<file path="src/rtl/rst_req_pkg.sv">
// -----------------------------------------------------------------------------
// rst_req_pkg
// Shared definitions for the fabric reset request initiator.
//   - sequencer state encoding
//   - bit positions inside ERR_STATUS and RST_CAUSE
//   - small elaboration-time helper for counter sizing
// -----------------------------------------------------------------------------
package rst_req_pkg;

  typedef enum logic [1:0] {
    IDLE    = 2'd0,
    ASSERT  = 2'd1,
    RELEASE = 2'd2,
    HOLDOFF = 2'd3
  } rst_req_state_t;

  // ERR_STATUS bit positions
  localparam int ERR_NO_FALL     = 0;
  localparam int ERR_REL_TIMEOUT = 1;
  localparam int ERR_DROPPED     = 2;
  localparam int ERR_W           = 3;

  // RST_CAUSE bit positions
  localparam int CAUSE_SW   = 0;
  localparam int CAUSE_WDOG = 1;
  localparam int CAUSE_W    = 2;

  // Largest of three cycle counts; the shared phase counter must hold any of them.
  function automatic int max3(input int a, input int b, input int c);
    int m;
    m = a;
    if (b > m) m = b;
    if (c > m) m = c;
    return m;
  endfunction

endpackage

</file>
<file path="src/rtl/rst_req_sync.sv">
// -----------------------------------------------------------------------------
// rst_req_sync
// Multi-flop bit synchronizer for a level that is asynchronous to CLK.
// Flops take RST_VAL on a synchronous, active-high RST.
//
// Parameters:
//   STAGES  - number of flops in the chain (>= 1); latency is STAGES cycles
//   RST_VAL - value loaded into every flop on reset
// Ports:
//   CLK      in   sampling clock
//   RST      in   synchronous active-high reset
//   ASYNC_IN in   asynchronous input level
//   SYNC_OUT out  synchronized level (last flop of the chain)
// -----------------------------------------------------------------------------
module rst_req_sync #(
  parameter int   STAGES  = 2,
  parameter logic RST_VAL = 1'b1
) (
  input  logic CLK,
  input  logic RST,
  input  logic ASYNC_IN,
  output logic SYNC_OUT
);

  if (STAGES < 1) begin : g_bad_stages
    $error("rst_req_sync: STAGES must be at least 1");
  end

  logic [STAGES-1:0] stg_q;

  always_ff @(posedge CLK) begin
    if (RST) begin
      stg_q <= {STAGES{RST_VAL}};
    end else begin
      stg_q[0] <= ASYNC_IN;
      for (int i = 1; i < STAGES; i++) begin
        stg_q[i] <= stg_q[i-1];
      end
    end
  end

  assign SYNC_OUT = stg_q[STAGES-1];

endmodule

</file>
<file path="src/rtl/reset_request_initiator.sv">
// -----------------------------------------------------------------------------
// reset_request_initiator
// Initiator side of the fabric reset handshake. Accepts software and watchdog
// reset requests, drives a fixed-width active-low request into the reset
// controller, confirms FABRIC_RESET_N falls and then rises again, and reports
// cause, completion and sticky errors. Lives in the always-on domain so it
// survives the fabric reset it asks for.
//
// Build option:
//   RSTREQ_WDOG_EN - when defined, WDOG_EXPIRE acts as a request source.
//                    When undefined, WDOG_EXPIRE is ignored entirely (no
//                    request, no drop flag) and RST_CAUSE[1] stays 0.
//
// Parameters:
//   ASSERT_CYCLES  - cycles EXT_RST_N is held low (>= SYNC_STAGES+2)
//   ACK_TIMEOUT    - max cycles in RELEASE waiting for FABRIC_RESET_N high
//   HOLDOFF_CYCLES - dead time after completion before new requests
//   SYNC_STAGES    - synchronizer depth on FABRIC_RESET_N
// Ports:
//   CLK            in   free-running clock
//   RST            in   synchronous active-high reset (POR-derived)
//   SW_RST_REQ     in   software request pulse
//   WDOG_EXPIRE    in   watchdog request pulse
//   ERR_CLR        in   clears ERR_STATUS (a same-cycle set wins)
//   FABRIC_RESET_N in   controller fabric reset, async to CLK
//   EXT_RST_N      out  registered active-low request to the controller
//   BUSY           out  high whenever the sequencer is not idle
//   DONE           out  one-cycle pulse on successful completion
//   RST_CAUSE[1:0] out  cause of last accepted request {wdog, sw}
//   ERR_STATUS[2:0] out sticky {dropped, release timeout, no fall}
//
// State table
//   state   | meaning
//   IDLE    | waiting for a request
//   ASSERT  | EXT_RST_N low for ASSERT_CYCLES, watching for fabric reset fall
//   RELEASE | EXT_RST_N high, waiting up to ACK_TIMEOUT for fabric reset rise
//   HOLDOFF | dead time after success; requests here are dropped
// -----------------------------------------------------------------------------
module reset_request_initiator
  import rst_req_pkg::*;
#(
  parameter int ASSERT_CYCLES  = 32,
  parameter int ACK_TIMEOUT    = 1024,
  parameter int HOLDOFF_CYCLES = 64,
  parameter int SYNC_STAGES    = 2
) (
  input  logic               CLK,
  input  logic               RST,
  input  logic               SW_RST_REQ,
  input  logic               WDOG_EXPIRE,
  input  logic               ERR_CLR,
  input  logic               FABRIC_RESET_N,
  output logic               EXT_RST_N,
  output logic               BUSY,
  output logic               DONE,
  output logic [CAUSE_W-1:0] RST_CAUSE,
  output logic [ERR_W-1:0]   ERR_STATUS
);

  // The fall must be able to cross the synchronizer before ASSERT ends.
  if (ASSERT_CYCLES < SYNC_STAGES + 2) begin : g_bad_assert_cycles
    $error("reset_request_initiator: ASSERT_CYCLES must be >= SYNC_STAGES+2");
  end
  if (ACK_TIMEOUT < 1) begin : g_bad_ack_timeout
    $error("reset_request_initiator: ACK_TIMEOUT must be >= 1");
  end
  if (HOLDOFF_CYCLES < 1) begin : g_bad_holdoff
    $error("reset_request_initiator: HOLDOFF_CYCLES must be >= 1");
  end

  // One down-counter serves every timed phase; it is sized for the longest one.
  localparam int CNT_MAX = max3(ASSERT_CYCLES, ACK_TIMEOUT, HOLDOFF_CYCLES);
  localparam int CNT_W   = $clog2(CNT_MAX + 1);

  typedef logic [CNT_W-1:0] cnt_t;

  // Loaded on phase entry; the phase ends on the cycle the counter reads 0,
  // so a load of N-1 gives exactly N cycles in the phase.
  localparam cnt_t LOAD_ASSERT  = cnt_t'(ASSERT_CYCLES - 1);
  localparam cnt_t LOAD_RELEASE = cnt_t'(ACK_TIMEOUT - 1);
  localparam cnt_t LOAD_HOLDOFF = cnt_t'(HOLDOFF_CYCLES - 1);
  localparam cnt_t CNT_ZERO     = '0;
  localparam cnt_t CNT_ONE      = cnt_t'(1);

  rst_req_state_t     state_q, state_nxt;
  cnt_t               cnt_q, cnt_nxt;
  logic               seen_low_q, seen_low_nxt;
  logic               ext_rst_n_q, ext_rst_n_nxt;
  logic               done_q, done_nxt;
  logic [CAUSE_W-1:0] cause_q, cause_nxt;
  logic [ERR_W-1:0]   err_q, err_nxt, err_set;

  logic               fr_s;
  logic               wdog_eff;
  logic [CAUSE_W-1:0] req_vec;
  logic               req_any;
  logic               fall_seen;

  rst_req_sync #(
    .STAGES  (SYNC_STAGES),
    .RST_VAL (1'b1)
  ) u_fr_sync (
    .CLK      (CLK),
    .RST      (RST),
    .ASYNC_IN (FABRIC_RESET_N),
    .SYNC_OUT (fr_s)
  );

`ifdef RSTREQ_WDOG_EN
  assign wdog_eff = WDOG_EXPIRE;
`else
  // Port kept for a stable footprint; it has no effect in this build.
  logic wdog_unused;
  assign wdog_unused = WDOG_EXPIRE;
  assign wdog_eff    = 1'b0;
`endif

  assign req_vec[CAUSE_SW]   = SW_RST_REQ;
  assign req_vec[CAUSE_WDOG] = wdog_eff;
  assign req_any             = |req_vec;

  // Include the current sample so a fall seen on the last ASSERT cycle counts.
  assign fall_seen = seen_low_q | ~fr_s;

  always_ff @(posedge CLK) begin
    if (RST) begin
      state_q     <= IDLE;
      cnt_q       <= CNT_ZERO;
      seen_low_q  <= 1'b0;
      ext_rst_n_q <= 1'b1;
      done_q      <= 1'b0;
      cause_q     <= '0;
      err_q       <= '0;
    end else begin
      state_q     <= state_nxt;
      cnt_q       <= cnt_nxt;
      seen_low_q  <= seen_low_nxt;
      ext_rst_n_q <= ext_rst_n_nxt;
      done_q      <= done_nxt;
      cause_q     <= cause_nxt;
      err_q       <= err_nxt;
    end
  end

  always_comb begin
    state_nxt    = state_q;
    cnt_nxt      = cnt_q;
    seen_low_nxt = seen_low_q;
    done_nxt     = 1'b0;
    cause_nxt    = cause_q;
    err_set      = '0;

    case (state_q)
      IDLE: begin
        if (req_any) begin
          state_nxt    = ASSERT;
          cnt_nxt      = LOAD_ASSERT;
          seen_low_nxt = 1'b0;
          cause_nxt    = req_vec;
        end
      end

      ASSERT: begin
        if (!fr_s) begin
          seen_low_nxt = 1'b1;
        end
        if (cnt_q == CNT_ZERO) begin
          if (fall_seen) begin
            state_nxt = RELEASE;
            cnt_nxt   = LOAD_RELEASE;
          end else begin
            err_set[ERR_NO_FALL] = 1'b1;
            state_nxt            = IDLE;
          end
        end else begin
          cnt_nxt = cnt_q - CNT_ONE;
        end
      end

      RELEASE: begin
        if (fr_s) begin
          done_nxt  = 1'b1;
          state_nxt = HOLDOFF;
          cnt_nxt   = LOAD_HOLDOFF;
        end else if (cnt_q == CNT_ZERO) begin
          err_set[ERR_REL_TIMEOUT] = 1'b1;
          state_nxt                = IDLE;
        end else begin
          cnt_nxt = cnt_q - CNT_ONE;
        end
      end

      HOLDOFF: begin
        if (cnt_q == CNT_ZERO) begin
          state_nxt = IDLE;
        end else begin
          cnt_nxt = cnt_q - CNT_ONE;
        end
      end

      default: begin
        state_nxt = IDLE;
      end
    endcase

    if ((state_q != IDLE) && req_any) begin
      err_set[ERR_DROPPED] = 1'b1;
    end

    // Set has priority over clear.
    err_nxt = (ERR_CLR ? '0 : err_q) | err_set;

    // Registered so the request pin is glitch-free and aligned with the state.
    ext_rst_n_nxt = (state_nxt != ASSERT);
  end

  assign EXT_RST_N  = ext_rst_n_q;
  assign BUSY       = (state_q != IDLE);
  assign DONE       = done_q;
  assign RST_CAUSE  = cause_q;
  assign ERR_STATUS = err_q;

endmodule
</file>
<file path="config.mk">
export PLATFORM = asap7
export DESIGN_NAME = reset_request_initiator
export DESIGN_NICKNAME = d
export VERILOG_FILES = /design/src/rtl/rst_req_pkg.sv /design/src/rtl/rst_req_sync.sv /design/src/rtl/reset_request_initiator.sv
export SDC_FILE = /design/constraint.sdc
export NUM_CORES = 1
export LEC_CHECK = 0
export BUFFER_PORTS_ARGS = -buffer_cell BUFx3_ASAP7_75t_R
export CAP_MARGIN = 20
export CORE_MARGIN = 2
export CORE_UTILIZATION = 50
export CORNER = WC
export CTS_CLUSTER_DIAMETER = 15
export DETAILED_ROUTE_END_ITERATION = 6
export PLACE_DENSITY = 0.73
export SLEW_MARGIN = 30
export SYNTH_ARGS = -nofsm -noshare
export SYNTH_HDL_FRONTEND = slang
export SYNTH_HIERARCHICAL = 1
export SYNTH_MINIMUM_KEEP_SIZE = 0
export SYNTH_SLANG_ARGS = --single-unit
</file>
<file path="constraint.sdc">
# times in ps, capacitances in fF
create_clock -name CLK -period 550 [get_ports CLK]
set_input_delay 110 -clock CLK [delete_from_list [all_inputs] [get_ports CLK]]
set_output_delay 110 -clock CLK [all_outputs]
set_load 2 [all_outputs]
</file>
==> summary.md, run 1 <==
| Metric | Value |
|---|---|
| Outcome | `finished, final reports clean` |
| Leading cell types in the layout, fill and taps excluded | `DFFHQNx1, INVx1, BUFx3` |
| Weighted congestion reported at the end of routability-driven placement | `0.469` |
| Area growth from synthesis to final layout | `9.13%` |
| M4 WL | `19 µm` |
| Number of rows created at floorplan | `20` |
| Count of boundary I/O pins | `14` |
| Critical Path AT | `481 ps` |
| Async S/R FF share, synth | `0` |
| Vertical die dimension | `9.82 µm` |
| Synthesized area per cell | `0.125 µm²` |
| Insertion delay to the later sink of the worst-skew pair | `70 ps` |
| Clock buffer count from CTS | `3` |
| Die ar. | `96.4 µm²` |
| Largest buffer count on any clock path | `2` |
| Setup Viol. Count Final | `0` |
| Cells traversed along the worst timing path | `AND4x2, AND3x4, AOI22x1, OA211x2, AOI211x1` |
| Number of search-and-repair iterations in the first detailed-routing pass | `2` |
| Sequential fraction of the synthesis area | `0.379` |
| Buffer cell driving the clock tree root | `BUFx2` |
| Post-Route WL | `280 µm` |
| Worst Setup End Kind | `flip-flop` |
| Time the final worst path needs with I/O delays and setup | `435 ps` |
| Total power after layout | `0.0000745 W` |
| Pwr dens | `4040 mW/mm²` |
| Leading cell type in the layout, fill and taps excluded | `DFFHQNx1` |
| Cell area after technology mapping | `16.9 µm²` |
| Synth cell types | `31` |
| Class of the tightest hold or removal check | `in -> reg` |
| Critical path data required time | `596 ps` |
| WL M2 | `111 µm` |
| Longest individual stage delay on the worst path | `113 ps` |
| Setup total negative slack | `0 ps` |
| Ratio of cells with drive above 1 in the final layout | `0.331` |
| PortBufs | `11` |
| Vias/cell | `6.28` |
| Overflow left after global routing | `0` |
| Final antenna diode count | `0` |
| Number of remaining DRC errors | `0` |
| Max-capacitance violation count | `0` |
| TritonCTS clock tree | `built` |
| H-tree depth | `1` |
| Net count of the mapped netlist | `141` |
| Max Fanout on Critical Path | `13` |
| Number of gates resized after CTS | `0` |
| RSZ-0062 raised after global routing | `false` |
| Post-CTS setup repair buffer count | `0` |
| Worst-case headroom to the max-slew limit | `0.475` |
| Number of nets in the layout | `147` |
| Number of global-route vias before repair | `1064` |
| Final cell count without fillers | `179` |
| Yosys Warn Count | `33` |
| Largest net degree at the start of global routing | `16` |
| Worst-case clock skew | `7.58 ps` |
| HPWL after detailed placement | `213 µm` |
| Overall routing resource usage | `0.0365` |
| Wire length of the first global-routing pass | `469 µm` |
| Transition time at the pin with the least slew margin | `168 ps` |
| Initial Util | `0.548` |
| CP Launch Type | `flip-flop` |
| Detail-routed net length per standard cell | `1.56 µm` |
| Synth Register Bits | `22` |
| # hold bufs at CTS | `0` |
| Final hold violation count | `0` |
| Cell count after placement | `176` |
| IR Drop Worst-Case VDD | `2180 µV` |
| Initial drt markers | `44` |
| M3 routed wirelength | `138 µm` |
| Top_reg_cell synth | `DFFHQNx1` |
| Critical path start-end classification | `reg -> reg` |
| Clock slew at the register clock pins of the worst setup and hold paths | `57 ps` |
| Post-synthesis cell count | `135` |
| Top delay family on crit path | `compound AO/OA/AOI/OAI gates` |
| CORE AREA | `30.9 µm²` |
| Buffering stage count on the worst path with inverters included | `0` |
| LEAKAGE | `216 nW` |
| Crit path max-delay cell type | `DFFHQNx1` |
| Die X | `9.82 µm` |
| Via count | `1125` |
| Maximum frequency from static timing analysis | `2.30 GHz` |
| Fin crit share | `0.790` |
| Antenna Nets Post-Route | `0` |
| Sink Count | `22` |
| Max-slew violation count | `0` |
-- logic make-up (layout without fill, tap and decap cells) --
| kind of cell | count (synthesis) | after routing | synth area share |
|---|---|---|---|
| buffers and inverters | 29 | 33 | 0.0982 |
| AO/OA/AOI/OAI | 33 | 33 | 0.219 |
| flip-flops | 22 | 22 | 0.379 |
| XOR/XNOR | 2 | 2 | 0.0189 |
| AND/OR/NAND/NOR | 48 | 48 | 0.283 |
| other | 1 | 1 | 0.00258 |
-- cell usage after synthesis, types with 2 or more instances --
master | number | area, µm²
AO21x1 | 8 | 0.700
NAND2x2 | 2 | 0.292
INVx2 | 2 | 0.117
AND2x2 | 10 | 0.875
OR3x1 | 3 | 0.262
INVx1 | 17 | 0.744
AO32x1 | 7 | 0.816
AND4x2 | 3 | 0.350
AND3x1 | 4 | 0.350
OA21x2 | 5 | 0.510
AND4x1 | 4 | 0.408
NAND2x1 | 9 | 0.787
AOI21x1 | 3 | 0.350
OA211x2 | 4 | 0.467
NOR2x1 | 7 | 0.612
AOI211x1 | 2 | 0.350
DFFHQNx1 | 22 | 6.42
BUFx2 | 9 | 0.656
OAI21x1 | 2 | 0.233
-- power breakdown --
group | switching [W] | total, W | internal, W
clock network | 0.0000106 | 0.0000150 | 0.00000443
logic | 0.00000898 | 0.0000178 | 0.00000866
registers | 0.00000217 | 0.0000417 | 0.0000395
-- metal layers --
layer / part of all wire / up-vias / track usage
M4: 0.068 / 11 / 0.00949
M5: 0.039 / 0 / 0.0159
M1: - / 464 / -
M3: 0.49 / 51 / 0.0699
M7: 0 / - / 0
M2: 0.40 / 599 / 0.0823
M6: 0 / 0 / 0
-- layout make-up --
cell class	instances	area [µm²]
Timing Repair Buffer	11	0.962
Inverter	19	0.860
Sequential cell	22	6.42
Tie cell	1	0.0437
Fill cell	187	12.4
Clock buffer	3	0.219
Multi-Input combinational cell	83	8.81
Tap cell	40	1.17
-- registers in the layout (all words and copies together) (netlist names) --
register / flops
cnt_q: 11
ERR_STATUS: 3
state_q: 2
u_fr_sync/stg_q: 2
DONE: 1
EXT_RST_N: 1
RST_CAUSE: 1
seen_low_q: 1
-- stage by stage --
| stage | worst slack, ps | hold slack (ps) | area (µm²) | util |
|---|---|---|---|---|
| floorplan | 168 | 73.3 | 16.9 | - |
| global placement | 130 | 74.7 | 18.3 | 0.591 |
| detailed placement | 129 | 75.7 | 18.3 | 0.591 |
| CTS | 117 | 66.4 | 18.5 | 0.598 |
| global route | 104 | 60.7 | 18.5 | 0.598 |
| finish | 115 | 67.5 | 18.5 | 0.598 |
-- final timing paths --
path                                 start                             to  slack, ps  depth (start not counted)
min reg2reg  u_fr_sync/stg_q[0]$_SDFF_PP1_  u_fr_sync/stg_q[1]$_SDFF_PP1_         74                          1
max                  cnt_q[7]$_SDFFE_PP0P_          cnt_q[2]$_SDFFE_PP0P_        115                          5
min                         FABRIC_RESET_N  u_fr_sync/stg_q[0]$_SDFF_PP1_         68                          2
max reg2reg          cnt_q[7]$_SDFFE_PP0P_          cnt_q[2]$_SDFFE_PP0P_        115                          5
No activity file was read; power rests on OpenSTA's default activity.
==> inputs of run 2 (changes only) <==
Settings changed: PLACE_DENSITY 0.73 to 0.76.
Clock period 550 ps to 350 ps, I/O delays scaled along.
==> summary.md, run 2 (synthesis gave the netlist of run 1 again) <==
| Metric | Value |
|---|---|
| Outcome | `complete, but fails checks` |
| Violated checks | `setup timing` |
| Number of nets in the layout | `193 (+31%)` |
| Clock slew at the register clock pins of the worst setup and hold paths | `57 ps (about the same)` |
| IR Drop Worst-Case VDD | `4510 µV (+110%)` |
| Via count | `1325 (+18%)` |
| Combinational share of power | `0.323 (+0.084)` |
| Leading cell types in the layout, fill and taps excluded | `BUFx2, DFFHQNx1, BUFx3` |
| Time the final worst path needs with I/O delays and setup | `356 ps (-78.7 ps)` |
| Net Sw Power | `0.0000391 W (+80%)` |
| Transition time at the pin with the least slew margin | `104 ps (-63.7 ps)` |
| CP Launch Type | `flip-flop` |
| Number of global-route vias before repair | `1280 (+20%)` |
| Buffer cell driving the clock tree root | `BUFx2` |
| Switching share of power | `0.286 (-0.00489)` |
| Antenna Nets Post-Route | `0 (unchanged)` |
| Largest net degree at the start of global routing | `13 (-3)` |
| Max reg flops | `11 (unchanged)` |
| H-tree depth | `1 (unchanged)` |
| Pwr dens | `5960 mW/mm² (+48%)` |
| Setup ws final | `-6.02 ps (-121 ps)` |
| Worst-case clock skew | `6.31 ps (-1.27 ps)` |
| Area growth from synthesis to final layout | `35.2%` |
| Cells traversed along the worst timing path | `AND4x1, BUFx3, AND4x2, NOR2x1, AND2x2, AO32x1` |
| Number of remaining DRC errors | `0 (unchanged)` |
| Sequential power share | `0.470 (-0.090)` |
| Vertical die dimension | `9.82 µm (unchanged)` |
| Leading cell type in the layout, fill and taps excluded | `BUFx2` |
| Clock buffer count from CTS | `3 (unchanged)` |
| Overall routing resource usage | `0.0417 (+0.00514)` |
| Critical path start-end classification | `reg -> reg` |
| Initial drt markers | `27 (-39%)` |
| Detail-routed net length per standard cell | `1.44 µm (-7.8%)` |
| Total of fill cells in the finished design | `170 (-9.1%)` |
| Die X | `9.82 µm (unchanged)` |
| Fin crit share | `1.02 (+0.227)` |
| PortBufs | `11 (unchanged)` |
| Largest buffer count on any clock path | `2 (unchanged)` |
| Wire length of the first global-routing pass | `537 µm (+14%)` |
| Worst Setup End Kind | `flip-flop` |
| Crit path max-delay cell type | `DFFHQNx1` |
| Die ar. | `96.4 µm² (unchanged)` |
| RSZ-0062 raised after global routing | `true` |
| Class of the tightest hold or removal check | `in -> reg` |
| # hold bufs at CTS | `0 (unchanged)` |
| Post-Route WL | `326 µm (+16%)` |
| Initial Util | `0.548 (unchanged)` |
| Overflow left after global routing | `0 (unchanged)` |
| Number of search-and-repair iterations in the first detailed-routing pass | `4 (+2)` |
| Final hold violation count | `0 (unchanged)` |
| Max-slew violation count | `0 (unchanged)` |
| Worst-case headroom to the max-slew limit | `0.674 (+0.199)` |
| TritonCTS clock tree | `built` |
| Insertion delay to the later sink of the worst-skew pair | `71 ps (about the same)` |
| Setup total negative slack | `-23.4 ps (-23.4 ps)` |
| Longest individual stage delay on the worst path | `93 ps (-20 ps)` |
| Most flops, register | `cnt_q` |
| Ratio of cells with drive above 1 in the final layout | `0.511 (+0.180)` |
| HPWL after detailed placement | `236 µm (+11%)` |
| Final antenna diode count | `0 (unchanged)` |
| Critical Path AT | `428 ps (-53 ps)` |
| LEAKAGE | `303 nW (+40%)` |
| Setup Viol. Count Final | `5 (+5)` |
| Internal power | `0.0000971 W (+84%)` |
| Count of boundary I/O pins | `14 (unchanged)` |
| Max-capacitance violation count | `0 (unchanged)` |
| Weighted congestion reported at the end of routability-driven placement | `0.508 (+8.3%)` |
| Clk network pwr share | `0.207 (+0.006)` |
| Maximum frequency from static timing analysis | `2.81 GHz (+22%)` |
| Max Fanout on Critical Path | `5 (-8)` |
| Sink Count | `22 (unchanged)` |
| Critical path data required time | `422 ps (-175 ps)` |
| Final cell count without fillers | `226 (+26%)` |
| Cell count after placement | `208 (+18%)` |
| CORE AREA | `30.9 µm² (unchanged)` |
| Number of rows created at floorplan | `20 (unchanged)` |
| Vias/cell | `5.86 (-6.7%)` |
run 2: metal layers:
metal,GRT usage,vias up,share of wire,wire [µm]
M7,0,-,0,0
M6,0,0,0,0
M5,0.0164,0,0.034,11
M4,0.0136,10,0.089,29
M3,0.0830,75,0.49,160
M2,0.0892,680,0.38,124
M1,-,560,-,-
run 2: timing repair:
item                                    CTS  global route
endpoints found under the setup margin   12            14
pin swaps                                12            16
resized for setup                        12             7
cloned                                    1             0
setup buffers                             9             4
run 2: critical path, delay by kind of cell (launching register included):
family,cells,cell delay [ps]
buffers and inverters,1,33
AO/OA/AOI/OAI,1,46
AND/OR/NAND/NOR,4,184
flip-flops,1,93
run 2: layout make-up:
class | instances | area [µm²] | area share
timing repair buffer | 56 | 4.62 | 0.202
inverter | 19 | 0.904 | 0.0395
multi-input combinational | 84 | 9.40 | 0.411
tap | 40 | 1.17 | 0.0510
sequential | 22 | 6.42 | 0.280
clock buffer | 4 | 0.335 | 0.0146
tie | 1 | 0.0437 | 0.00191
run 2: through the flow:
stage | hold WS, ps | util | total power (W) | worst slack (ps) | instance area [µm²]
4_1_cts | 22.8 | 0.721 | 0.000134 | -5.46 | 22.3
2_1_floorplan | 70.0 | - | 0.0000934 | -29.6 | 17.1
3_3_place_gp | 74.2 | 0.672 | 0.000103 | -14.4 | 20.8
5_1_grt | 17.9 | 0.741 | 0.000141 | -14.2 | 22.9
3_5_place_dp | 74.6 | 0.672 | 0.000103 | -18.4 | 20.8
6_report | 23.0 | 0.741 | 0.000136 | -6.02 | 22.9
run 2: power groups by stage:
stage,registers (W),clock network (W),logic [W]
4_1_cts,0.0000641,0.0000286,0.0000418
3_5_place_dp,0.0000664,0,0.0000369
5_1_grt,0.0000644,0.0000309,0.0000460
3_3_place_gp,0.0000664,0,0.0000366
2_1_floorplan,0.0000676,0,0.0000257
6_report,0.0000641,0.0000282,0.0000441
run 2: final timing paths:
check	start	endpoint	slack, ps	cells past startpoint
setup reg to reg	cnt_q[4]$_SDFFE_PP0P_	cnt_q[7]$_SDFFE_PP0P_	-6	6
setup / recovery	cnt_q[4]$_SDFFE_PP0P_	cnt_q[7]$_SDFFE_PP0P_	-6	6
hold reg to reg	u_fr_sync/stg_q[0]$_SDFF_PP1_	u_fr_sync/stg_q[1]$_SDFF_PP1_	73	1
hold / removal	RST	seen_low_q$_SDFFE_PP0P_	23	2
==> inputs of run 3 (changes only) <==
Settings changed: CORE_UTILIZATION 50 to 52, CTS_CLUSTER_SIZE from default to 30, PLACE_DENSITY 0.76 to 0.78, REMOVE_ABC_BUFFERS from default to 1.
==> summary.md, run 3 (synthesis gave the netlist of run 1 again) <==
| Metric | Value |
|---|---|
| Outcome | `complete, but fails checks` |
| Violated checks | `setup timing` |
| Count of boundary I/O pins | `14 (unchanged)` |
| Largest net degree at the start of global routing | `15 (+2)` |
| Class of the tightest hold or removal check | `in -> reg` |
| Worst-case headroom to the max-slew limit | `0.736 (+0.0621)` |
| Most flops, register | `cnt_q` |
| R2R setup slack | `-2 ps (+4 ps)` |
| Cell depth of the worst min-delay path | `2 (unchanged)` |
| Maximum frequency from static timing analysis | `2.84 GHz (+1.1%)` |
| Critical path start-end classification | `reg -> reg` |
| Wire length of the first global-routing pass | `549 µm (+2.2%)` |
| Die ar. | `94.2 µm² (-2.3%)` |
| PortBufs | `11 (unchanged)` |
| Critical path data required time | `419 ps (-3 ps)` |
| Overall routing resource usage | `0.0428 (+0.00111)` |
| Sequential power share | `0.507 (+0.037)` |
| Setup ws final | `-2.09 ps (+3.93 ps)` |
| Die X | `9.71 µm (-1.2%)` |
| Leading cell types in the layout, fill and taps excluded | `BUFx2, DFFHQNx1, INVx1, BUFx3` |
| CP Launch Type | `flip-flop` |
| Number of nets in the layout | `180 (-6.7%)` |
| Worst R2R End | `cnt_q[4]$_SDFFE_PP0P_` |
| Top delay family on crit path | `flip-flops` |
| LEAKAGE | `274 nW (-9.5%)` |
| Clk network pwr share | `0.184 (-0.023)` |
| Number of remaining DRC errors | `0 (unchanged)` |
| Longest individual stage delay on the worst path | `110 ps (+16 ps)` |
| Setup total negative slack | `-2.83 ps (+20.6 ps)` |
| Crit path max-delay cell type | `DFFHQNx1` |
| Initial drt markers | `36 (+33%)` |
| Fin crit share | `1.01 (-0.0112)` |
| Setup Viol. Count Final | `4 (-1)` |
| Combined area of the multi-input logic cells | `9.21 µm² (-2.0%)` |
| RSZ-0062 raised after global routing | `true` |
| Critical Path AT | `421 ps (-7 ps)` |
| Insertion delay to the later sink of the worst-skew pair | `69 ps (-2 ps)` |
| Max-capacitance violation count | `0 (unchanged)` |
| Pwr dens | `5860 mW/mm² (-1.7%)` |
| Transition time at the pin with the least slew margin | `84.4 ps (-19.9 ps)` |
| Worst-case clock skew | `5.91 ps (-0.403 ps)` |
| Clock slew at the register clock pins of the worst setup and hold paths | `53 ps (-4 ps)` |
| Vias/cell | `6.01 (+2.6%)` |
| Max reg flops | `11 (unchanged)` |
| Number of global-route vias before repair | `1233 (-3.7%)` |
| Worst Setup End Kind | `flip-flop` |
| Detail-routed net length per standard cell | `1.52 µm (+5.3%)` |
| Weighted congestion reported at the end of routability-driven placement | `0.467 (-8.0%)` |
| Post-Route WL | `322 µm (-1.2%)` |
| Antenna Nets Post-Route | `0 (unchanged)` |
| Vertical die dimension | `9.71 µm (-1.2%)` |
| Initial Util | `0.558 (+0.0105)` |
| Time the final worst path needs with I/O delays and setup | `352 ps (-3.93 ps)` |
| Number of rows created at floorplan | `20 (unchanged)` |
| Post-Place Worst Slack | `-9.92 ps (+8.46 ps)` |
| TritonCTS clock tree | `built` |
| Largest buffer count on any clock path | `2 (unchanged)` |
| Leading cell type in the layout, fill and taps excluded | `BUFx2` |
| Clock buffer count from CTS | `3 (unchanged)` |
| Internal power | `0.0000892 W (-8.1%)` |
| # hold bufs at CTS | `0 (unchanged)` |
| Worst Reg2Reg Path Length in Cells | `6 (unchanged)` |
| Max-slew violation count | `0 (unchanged)` |
| RR Startpoint | `state_q[0]$_SDFF_PP0_` |
| Total of fill cells in the finished design | `170 (unchanged)` |
| Critical path depth | `6 (unchanged)` |
| Launching instance or port of the critical path | `state_q[0]$_SDFF_PP0_` |
| Buffering stage count on the worst path with inverters included | `2 (+1)` |
| Overflow left after global routing | `0 (unchanged)` |
| Buffer cell driving the clock tree root | `BUFx2` |
| IR Drop Worst-Case VDD | `3680 µV (-18%)` |
| Final hold violation count | `0 (unchanged)` |
| Final antenna diode count | `0 (unchanged)` |
| Ratio of cells with drive above 1 in the final layout | `0.477 (-0.0340)` |
| Area growth from synthesis to final layout | `27.3%` |
| Storage cell area | `6.42 µm² (unchanged)` |
| End point of the critical path | `cnt_q[4]$_SDFFE_PP0P_` |
| Net Sw Power | `0.0000367 W (-6.0%)` |
| Max Fanout on Critical Path | `5 (unchanged)` |
| CORE AREA | `30.3 µm² (-1.9%)` |
| Switching share of power | `0.291 (+0.00462)` |
| Tightest hold margin | `30.4 ps (+7.38 ps)` |
| Sink Count | `22 (unchanged)` |
| Combinational share of power | `0.309 (-0.014)` |
| Cells traversed along the worst timing path | `INVx1, AND4x2, AOI22x1, BUFx3, OA21x2, OA211x2` |
| Via count | `1275 (-3.8%)` |
| Number of search-and-repair iterations in the first detailed-routing pass | `2 (-2)` |
| HPWL after detailed placement | `245 µm (+3.5%)` |
| H-tree depth | `1 (unchanged)` |
run 3: changes by cell type in the layout (fill, tap and decap cells not counted):
cell / change
INVx1: +1
AOI22x1: -1
BUFx3: -5
INVx2: -1
BUFx6f: -1
NAND2x1: -1
AND3x4: -1
AND3x2: +1
NAND2x2: +1
BUFx4f: -1
BUFx2: -6
run 3: timing repair:
item | 4_1_cts | 5_1_grt
setup buffers | 5 | 2
gates resized for setup | 6 | 3
pin swaps | 4 | 11
hold endpoints to repair | 0 | 0
endpoints found under the setup margin | 10 | 14
run 3: area by class of cell:
cell class / count / share of cell area
Tie cell: 1 / 0.00203
Tap cell: 40 / 0.0541
Multi-Input combinational cell: 83 / 0.428
Clock buffer: 3 / 0.0101
Timing Repair Buffer: 44 / 0.167
Inverter: 19 / 0.0413
Sequential cell: 22 / 0.298
run 3: power by group through the flow:
stage | registers, W | clock network, W | logic, W
after floorplan | 0.0000675 | 0 | 0.0000226
after global placement | 0.0000664 | 0 | 0.0000347
after detailed placement | 0.0000666 | 0 | 0.0000352
after CTS | 0.0000640 | 0.0000236 | 0.0000381
after global routing | 0.0000643 | 0.0000261 | 0.0000407
final | 0.0000641 | 0.0000232 | 0.0000390
run 3: worst min path at each step:
| stage | slack, ps | from | endpoint |
|---|---|---|---|
| global placement | 75 | u_fr_sync/stg_q[0]$_SDFF_PP1_ | u_fr_sync/stg_q[1]$_SDFF_PP1_ |
| finish | 30 | FABRIC_RESET_N | u_fr_sync/stg_q[0]$_SDFF_PP1_ |
| global route | 24 | FABRIC_RESET_N | u_fr_sync/stg_q[0]$_SDFF_PP1_ |
| detailed placement | 75 | u_fr_sync/stg_q[0]$_SDFF_PP1_ | u_fr_sync/stg_q[1]$_SDFF_PP1_ |
| floorplan | 61 | RST | RST_CAUSE[0]$_SDFFE_PP0P_ |
| CTS | 29 | FABRIC_RESET_N | u_fr_sync/stg_q[0]$_SDFF_PP1_ |
run 3: routing by layer:
metal  wire, µm  vias up  GRT usage
M1            -      530          -
M2          133      694     0.0943
M3          169       41     0.0874
M4           12       10    0.00999
M5            7        0     0.0143
M6            0        0          0
M7            0        -          0
run 3: worst register-to-register path: cells and delay by family (launching register included):
family / cells / stage delay [ps]
DFF: 1 / 110
buffers and inverters: 2 / 74
AOI/OAI and AO/OA: 3 / 108
and+or+nand+nor: 1 / 61
run 3: per-stage QoR:
| step | util | total power (W) | cell area (µm²) | std cells |
|---|---|---|---|---|
| 3_5_place_dp | 0.671 | 0.000102 | 20.4 | 203 |
| 4_1_cts | 0.703 | 0.000126 | 21.3 | 210 |
| 6_report | 0.711 | 0.000126 | 21.5 | 212 |
| 5_1_grt | 0.711 | 0.000131 | 21.5 | 212 |
| 3_3_place_gp | 0.671 | 0.000101 | 20.4 | 203 |
| 2_1_floorplan | - | 0.0000901 | 16.1 | 125 |
